[config.mk]
export PLATFORM = ihp-sg13g2
export DESIGN_NAME = binary_to_bcd
export DESIGN_NICKNAME = d
export VERILOG_FILES = /design/src/rtl/binary_to_bcd.sv
export SDC_FILE = /design/constraint.sdc
export NUM_CORES = 1
export LEC_CHECK = 0
export ABC_AREA = 1
export BUFFER_PORTS_ARGS = -buffer_cell sg13g2_buf_4
export CAP_MARGIN = 20
export CORE_MARGIN = 20
export CORE_UTILIZATION = 51
export CTS_BUF_LIST = sg13g2_buf_16
export DETAILED_ROUTE_END_ITERATION = 8
export GPL_TIMING_DRIVEN = 0
export MAX_ROUTING_LAYER = Metal4
export PLACE_DENSITY = 0.74
export SETUP_SLACK_MARGIN = 0.3
export SLEW_MARGIN = 5
export SYNTH_ARGS = -nofsm -noshare
export SYNTH_HDL_FRONTEND = slang
export SYNTH_SLANG_ARGS = --single-unit
[constraint.sdc]
create_clock -name clock -period 1.3 [get_ports clock]
set_input_delay 0 -clock clock [delete_from_list [all_inputs] [get_ports clock]]
set_output_delay 0 -clock clock [all_outputs]
set_load 0.01 [all_outputs]
[src/rtl/binary_to_bcd.sv]
// binary_to_bcd: serial double-dabble converter from an unsigned binary
// operand to three packed BCD digits. One bit is shifted per clock; operands
// above 999 are flagged as overflow without shifting.
module binary_to_bcd #(
  parameter int BIN_WIDTH = 10
) (
  input  logic                 clock,
  input  logic                 reset,
  input  logic                 start,
  input  logic [BIN_WIDTH-1:0] binaryIn,
  output logic                 busy,
  output logic                 done,
  output logic                 overflow,
  output logic [11:0]          bcdOut
);

  localparam int CW = $clog2(BIN_WIDTH + 1);

  typedef enum logic [1:0] {
    IDLE  = 2'd0,
    SHIFT = 2'd1,
    DONE  = 2'd2
  } state_t;

  state_t               state_reg;
  state_t               state_next;
  logic [BIN_WIDTH-1:0] shift_reg;
  logic [11:0]          scratch_reg;
  logic [CW-1:0]        count_reg;
  logic [11:0]          scratch_adj;
  logic [11:0]          scratch_shifted;
  logic                 too_big;
  logic                 last_shift;

  // Operands wider than three decimal digits cannot be represented.
  assign too_big    = 32'(binaryIn) > 32'd999;
  assign last_shift = (count_reg == CW'(1));

  // Add 3 to every digit that is 5 or more so the following shift carries
  // correctly into the next decimal digit.
  genvar gi;
  generate
    for (gi = 0; gi < 3; gi++) begin : g_digit
      assign scratch_adj[gi*4 +: 4] = (scratch_reg[gi*4 +: 4] >= 4'd5)
                                      ? scratch_reg[gi*4 +: 4] + 4'd3
                                      : scratch_reg[gi*4 +: 4];
    end
  endgenerate

  // The next binary bit enters the units digit from the operand MSB.
  assign scratch_shifted = {scratch_adj[10:0], shift_reg[BIN_WIDTH-1]};

  // State register.
  always_ff @(posedge clock or posedge reset) begin
    if (reset) begin
      state_reg <= IDLE;
    end else begin
      state_reg <= state_next;
    end
  end

  // Next-state logic; start is only looked at in IDLE.
  always_comb begin
    state_next = state_reg;
    case (state_reg)
      IDLE: begin
        if (start) begin
          state_next = too_big ? DONE : SHIFT;
        end
      end
      SHIFT: begin
        if (last_shift) begin
          state_next = DONE;
        end
      end
      DONE: begin
        state_next = IDLE;
      end
      default: begin
        state_next = IDLE;
      end
    endcase
  end

  // Conversion datapath and held result registers.
  always_ff @(posedge clock or posedge reset) begin
    if (reset) begin
      shift_reg   <= '0;
      scratch_reg <= '0;
      count_reg   <= '0;
      bcdOut      <= '0;
      overflow    <= 1'b0;
    end else begin
      case (state_reg)
        IDLE: begin
          if (start) begin
            shift_reg   <= binaryIn;
            scratch_reg <= '0;
            count_reg   <= CW'(BIN_WIDTH);
            if (too_big) begin
              bcdOut   <= '0;
              overflow <= 1'b1;
            end
          end
        end
        SHIFT: begin
          scratch_reg <= scratch_shifted;
          shift_reg   <= shift_reg << 1;
          count_reg   <= count_reg - CW'(1);
          if (last_shift) begin
            bcdOut   <= scratch_shifted;
            overflow <= 1'b0;
          end
        end
        default: begin
        end
      endcase
    end
  end

  assign busy = (state_reg == SHIFT);
  assign done = (state_reg == DONE);

endmodule
==> After elaboration in Yosys (flattened, before gate mapping) <==
Cells that the tools add are included.
Widths: inputs -> output; s select.
{ "totals": {"regBits": 41, "input_bits": 13, "out_inout_bits": 15} }
{ "op_classes": {"addsub": 4, "magnitude_cmp": 4, "eq_ne": 6, "muxes": 21, "reduce_logical": 5} }
{ "op_table": {"columns": ["operator", "n"], "rows": [
  ["$mux 12", 4],
  ["$pmux 12 s2", 2],
  ["$pmux 10 s2", 1],
  ["$ge 4x3->1 const B", 3],
  ["$mux 4", 3],
  ["$gt 10x10->1 const B", 1],
  ["$mux 10", 1],
  ["$add 4x2->4 const B", 2],
  ["$pmux 4 s2", 1],
  ["$mux 2", 3],
  ["$eq 4x1->1 const B", 1],
  ["$ne 2x2->1 const B", 2],
  ["$pmux 2 s2", 1],
  ["$reduce_and 2->1", 2],
  ["$reduce_and 4->1", 1],
  ["$sub 4x1->4 const B", 1],
  ["$add 3x2->3 const B", 1],
  ["$mux 1", 3],
  ["$mux 3", 1],
  ["$eq 2x1->1 const B", 1],
  ["$eq 2x2->1 const B", 1],
  ["$logic_not 2->1", 1],
  ["$ne 2x1->1 const B", 1],
  ["$pmux 1 s2", 1],
  ["$reduce_bool 2->1", 1]
]} }

==> Depth between registers and ports, before layout <==
Gate-level depths: netlist of run 1.
{ "depth": {"depth_word": 4, "mapped_depth": 9} }

==> Worst setup path after synthesis of run 1 <==
No wires, ideal clock.
{ "synth_timing": {"path_kind": "register -> register", "start": "register state_reg[1]", "end": "register bcdOut[10]", "setup_ns": 0.118, "t_arrival_ns": 0.814, "required_ns": 1.182, "slack_ns": 0.368, "path_stages_with_launch": 10, "path_buffers": 1, "period_less_slack_ns": 0.932, "cell_sequence": "dfrbpq_1 -> inv_2 -> nand2_1 -> nor2_1 -> nor2_2 -> nand2_2 -> nor2_2 -> buf_8 -> nand3_1 -> nand2_1"} }
{ "synth_between": {"elab_chain_cells": 3, "word_cells_on_any_way": 8, "classes_between": "eq/ne: 4; mux: 1; reduce/logical: 3"} }
{ "synth_rtl": {"columns": ["item", "line_no", "text"], "rows": [
  ["start, declared", "25", "state_t state_reg;"],
  ["start signal, assigned", "58", "state_reg <= state_next;"],
  ["$eq 2x1->1 / $logic_not 2->1 (equally long branches)", "94", "case (state_reg)"],
  ["$ne 2x1->1 (no line), or another cell as far along", null, null],
  ["$reduce_and 4->1 (no line)", null, null],
  ["end signal, assigned", "111", "bcdOut <= scratch_shifted;"],
  ["end, declared", "14", "output logic [11:0] bcdOut"]
]} }
Parallel ways exist; a longest one is shown, timed or not.
A chain may end at the register's enable or synchronous reset.

==> Final worst setup path of run 1 <==
{ "layout_timing": {"start": "register state_reg[1]", "end": "register bcdOut[2]"} }
Same word-level chain as after synthesis.

==> impl_metrics.ini, run 1 <==
[status]
status = completed

[sta]
whs_ns = 0.0189
period_share_pct = 80.5
drv_slew = 0
hold_viol = 0
worstMarginPinSlew_ns = 0.257
finalSetupViolCount = 0
drv_fanout = 0
max_freq_ghz = 0.956
finClkSkew_ns = 0.00276
fin_setup_tns_ns = 0
fin_ws_ns = 0.254
rsz0062_at_grt = true
relSlewSlack_pct = 89.8
fin_crit_ns = 1.05

[synthesis]
ys_seq_elements = 41
synth_area_um2 = 3480
synth_area_leaders = dfrbpq_1, nand2_1, a21oi_1
yosysTopAreaCellShare_pct = 57.8
syn_nets = 236
synth_most_common_cell = nand2_1
synth_top_cell_by_area = dfrbpq_1
synth_flop_cell = dfrbpq_1
postSynthAreaPerCell_um2 = 15.6
yosys_warnings = 1
postSynthCellCount = 223
synth_cell_type_count = 18
yosysSeqAreaShare_pct = 57.8
synth_common_cells = nand2_1, dfrbpq_1, inv_1

[detailed_routing]
first_iter_violations = 124
metal2Wirelength_um = 3730
drt_pass1_iterations = 4
via_per_inst = 5.75
vias = 1679
topRoutingLayerUsed = Metal4
ant_nets = 0
wirelength_um = 6940
avgRoutedWirePerCell_um = 23.8
metal3WireLength_um = 2880
drc = 0
wl_metal4_um = 331

[layout]
final_cells = 292
drive_gt1_share_pct = 29.5
diodes = 0
area_growth_pct = 38.3
nets = 300
utilization_pct = 73.9
final_area_um2 = 4810

[critical_path]
critPathLaunchType = flip-flop
crit_fanout = 3
crit_required_ns = 1.34
ff2ff_path_depth = 10
worst_ep_arrival_time_ns = 1.09
crit_type = reg -> reg
critPathCaptureType = flip-flop

[grt]
antenna_found_initial = 0
grt_max_degree = 9
grtUsageTotal_pct = 8.81
grt_overflow = 0
grt_pass1_wl_um = 10600
grt_pass1_vias = 1695

[die]
die_w_um = 123
row_count = 21
taps = 0
dieArea_um2 = 15000
core_area_um2 = 6520
ios = 28
dieHeight_um = 123
start_util_pct = 53.4

[clock_network]
clock-sinks = 41
cts_root_buffer = buf_16
path_clk_slew_ns = 0.02
cts_inserted_buffers = 9
clk_path_buf_depth = 2
htree_levels = 3
cts_hold_buf = 0
cts_tree = built
clk_latency_ns = 0.16

[placed_design]
place_ws_ns = -0.0321
routabilityCongestion = 0.641
dpl_cell_area_um2 = 3980
portBuffers = 27
hpwl_um = 4670
place_inst = 265

[flow_run]
drv_cap = 0

[worst_hold_path]
whs_path_depth = 3
hold_path_class = in -> reg

[pwr]
max-vdd-ir-drop_mv = 14.3
p_total_mw = 6.65
p_leak_nw = 150
power_per_cell_area_nw_per_um2 = 1380
## worst max-delay path, cell delays in order, from the launching register on
cell and delay [ns]:
dfrbpq_2 0.22, inv_4 0.04, nand2_2 0.04, nor2_2 0.04
nor2_2 0.09, nand2_2 0.06, nor2_2 0.13, buf_2 0.13
buf_1 0.07, nand3_1 0.07, nand2_1 0.04
## logic make-up after synthesis
kind of cell | count (synthesis) | share of synthesized area, %
flops | 41 | 57.8
xor+xnor | 3 | 1.25
buf+inv | 41 | 7.77
simple gates | 89 | 20.0
compound gates | 49 | 13.2
## power by group
group	internal [mW]	switching [mW]	total (mW)
logic	1.21	1.23	2.44
clock network	1.02	0.420	1.44
registers	2.55	0.212	2.77
## worst paths after layout
kind / slack [ns] / to / start
max reg2reg: 0.25 / bcdOut[2] / state_reg[1]
min reg2reg: 0.29 / overflow / overflow
max in group asynchronous: 0.68 / count_reg[2] / reset
max: 0.25 / bcdOut[2] / state_reg[1]
min in group asynchronous: 0.28 / scratch_reg[9] / reset
min: 0.02 / shift_reg[0] / binaryIn[0]
## repair_timing
action                                  CTS  global route
endpoints found under the setup margin   38            33
pin swaps                                 2             6
setup buffers                             6             5
gates resized for setup                  29            32
## metal layers
metal / track usage (%) / vias up
Metal5: - / -
Metal2: 16.1 / 733
Metal1: - / 892
Metal4: 0.371 / 0
Metal3: 9.70 / 54
## cells in the final DEF (no fill, tap or decap), types with 2 or more instances in the layout
cell type  Yosys  final
a21oi_1       20     13
nor2_1        18      6
xnor2_1        3      3
inv_1         31     35
buf_8          1     10
nand3_1       14     14
inv_2          2      4
nand3b_1       2      2
buf_2          3      3
buf_16         0     10
nor2_2         2     14
nand2_1       51     48
a21oi_2        0      7
dfrbpq_1      41     38
o21ai_1       20     20
nand2_2        1      4
a22oi_1        9      9
buf_4          1     30
buf_1          3     17
dfrbpq_2       0      3
## final cells by class
class                           instances  area (µm²)
Sequential cell                        41        2010
Fill cell                             283        1700
Multi-Input combinational cell        141        1290
Timing Repair Buffer                   53         740
Clock buffer                            9         408
Inverter                               33         192
Buffer                                  8         127
Clock inverter                          7        38.1
Power figures use the tool's default switching activity.
==> run 2, diff against run 1 <==
--- a/config.mk
+++ b/config.mk
@@ -5,7 +5,7 @@
 export SDC_FILE = /design/constraint.sdc
 export NUM_CORES = 1
 export LEC_CHECK = 0
-export ABC_AREA = 1
+export ABC_AREA = 0
 export BUFFER_PORTS_ARGS = -buffer_cell sg13g2_buf_4
 export CAP_MARGIN = 20
 export CORE_MARGIN = 20
@@ -14,7 +14,7 @@
 export DETAILED_ROUTE_END_ITERATION = 8
 export GPL_TIMING_DRIVEN = 0
 export MAX_ROUTING_LAYER = Metal4
-export PLACE_DENSITY = 0.74
+export PLACE_DENSITY = 0.76
 export SETUP_SLACK_MARGIN = 0.3
 export SLEW_MARGIN = 5
 export SYNTH_ARGS = -nofsm -noshare
==> constraint.sdc (replaced) <==
create_clock -name clock -period 0.9 [get_ports clock]
set_input_delay 0 -clock clock [delete_from_list [all_inputs] [get_ports clock]]
set_output_delay 0 -clock clock [all_outputs]
set_load 0.01 [all_outputs]
==> impl_metrics.ini, run 2 <==
[status]
status = finished, violations left
failed_checks = setup timing

[clock_network]
path_clk_slew_ns = 0.02
cts_root_buffer = buf_16
cts_tree = built
clk_path_buf_depth = 2
clock-sinks = 41
cts_inserted_buffers = 9
htree_levels = 3
clk_latency_ns = 0.17

[detailed_routing]
drt_pass1_iterations = 4
via_per_inst = 6.78
vias = 2094
avgRoutedWirePerCell_um = 35.2
first_iter_violations = 150
drc = 0
ant_nets = 0
wirelength_um = 10900

[grt]
grtUsageTotal_pct = 11.5
grt_max_degree = 9
antenna_found_initial = 0
grt_overflow = 0
grt_pass1_vias = 1957
grt_pass1_wl_um = 14100

[synthesis]
postSynthCellCount = 208
synth_comb_area_leader = simple AND/OR/NAND/NOR gates
syn_nets = 221
synth_most_common_cell = dfrbpq_1
yosys_warnings = 1
synth_common_cells = dfrbpq_1, inv_1, o21ai_1
synthMuxAreaShare_pct = 9.72
ys_seq_elements = 41
synth_xor_area_share_pct = 0.778
synth_cell_type_count = 26
synth_top_cell_by_area = dfrbpq_1
synth_compound_area_share_pct = 13.8
postSynthAreaPerCell_um2 = 17.9
yosysTopAreaCellShare_pct = 53.8
yosys.area_share.simple_pct = 14.7
synth_area_um2 = 3730
synth_flop_cell = dfrbpq_1
synth_area_leaders = dfrbpq_1, mux2_1, o21ai_1
yosysSeqAreaShare_pct = 53.8

[sta]
finClkSkew_ns = 0.00836
fin_setup_tns_ns = -10.02
finalSetupViolCount = 43
fin_crit_ns = 1.21
drv_fanout = 0
worstMarginPinSlew_ns = 0.292
drv_slew = 0
hold_viol = 0
max_freq_ghz = 0.827
period_share_pct = 134
fin_ws_ns = -0.310
rsz0062_at_grt = true
whs_ns = 0.0598
relSlewSlack_pct = 88.3

[die]
dieHeight_um = 126
start_util_pct = 55.3
dieArea_um2 = 15800
die_w_um = 126
ios = 28
row_count = 21
taps = 0
core_area_um2 = 6740

[critical_path]
crit_required_ns = 0.94
crit_fanout = 3
worst_ep_arrival_time_ns = 1.25
crit_type = reg -> reg
critPathCaptureType = flip-flop
worst-r2r-setup-slack_ns = -0.31
ff2ff_path_depth = 11
critPathLaunchType = flip-flop
r2r_end = bcdOut[6]
reg2reg_from = state_reg[1]

[placed_design]
routabilityCongestion = 0.584
hpwl_um = 5340
place_ws_ns = -0.725
place_inst = 250
portBuffers = 27

[worst_hold_path]
worst_hold_path.endpoint = state_reg[0]
hp-start = start
whs_path_depth = 3
hold_path_class = in -> reg

[layout]
diodes = 0
mostFrequentLayoutCells = dfrbpq_1, inv_1, buf_1
final_common_cell = dfrbpq_1
nets = 317
final_cells = 309
utilization_pct = 87.1
area_growth_pct = 57.4
drive_gt1_share_pct = 31.4
filler_cell_count = 174

[pwr]
power_per_cell_area_nw_per_um2 = 1910
max-vdd-ir-drop_mv = 13.1
p_leak_nw = 135

[flow_run]
drv_cap = 0
run 2: cell type report:
class,count,area (µm²),area share [%]
clock buffer,9,408,6.95
multi-input combinational,132,1500,25.5
buffer,10,299,5.10
clock inverter,7,38.1,0.649
inverter,25,154,2.63
timing repair buffer,85,1460,24.9
sequential,41,2010,34.3
run 2: how the worst max path moves through the flow:
stage / startpoint / endpoint / slack, ns
floorplan: state_reg[1] / bcdOut[0] / -0.05
global placement: state_reg[1] / bcdOut[0] / -0.22
detailed placement: state_reg[1] / bcdOut[5] / -0.73
CTS: state_reg[1] / bcdOut[6] / -0.28
global route: state_reg[1] / bcdOut[6] / -0.40
finish: state_reg[1] / bcdOut[6] / -0.31
run 2: what timing repair did:
| action | 4_1_cts | 5_1_grt |
|---|---|---|
| hold buffers | 0 | 0 |
| setup endpoints to repair | 51 | 43 |
| pin swaps | 12 | 3 |
| endpoints found under the hold margin | 0 | 0 |
| resized for setup | 64 | 20 |
| gates cloned | 0 | 0 |
| setup buffers | 36 | 7 |
run 2: logic make-up after synthesis:
family	after synthesis
multiplexers	20
flip-flops	41
XOR/XNOR	2
AO/OA/AOI/OAI	48
buffers and inverters	35
AND/OR/NAND/NOR	62
run 2: metal layers:
metal   global-route usage, %  routed length, µm  vias to the layer above
Metal5                      -                  0                        -
Metal4                  0.239               1320                        0
Metal3                   12.1               4350                      148
Metal2                   22.1               5200                     1000
Metal1                      -                  -                      946
run 2: power by group:
group	switching, mW	internal (mW)
sequential	0.435	3.43
combinational	1.97	3.25
clock	0.645	1.47
run 2: critical path, cell delays in order, from the launching register on:
cell	delay [ns]
dfrbpq_2	0.18
nand2b_2	0.09
buf_8	0.07
buf_16	0.06
a21o_1	0.08
buf_8	0.08
nand3_1	0.18
inv_2	0.08
buf_1	0.08
buf_1	0.06
buf_2	0.07
o21ai_1	0.05
run 2: per-stage QoR:
stage	total power, mW	cell area, µm²
3_3_place_gp	6.27	4220
5_1_grt	11.6	5870
6_report	11.2	5870
4_1_cts	10.3	5630
2_1_floorplan	5.62	3830
3_5_place_dp	6.44	4330
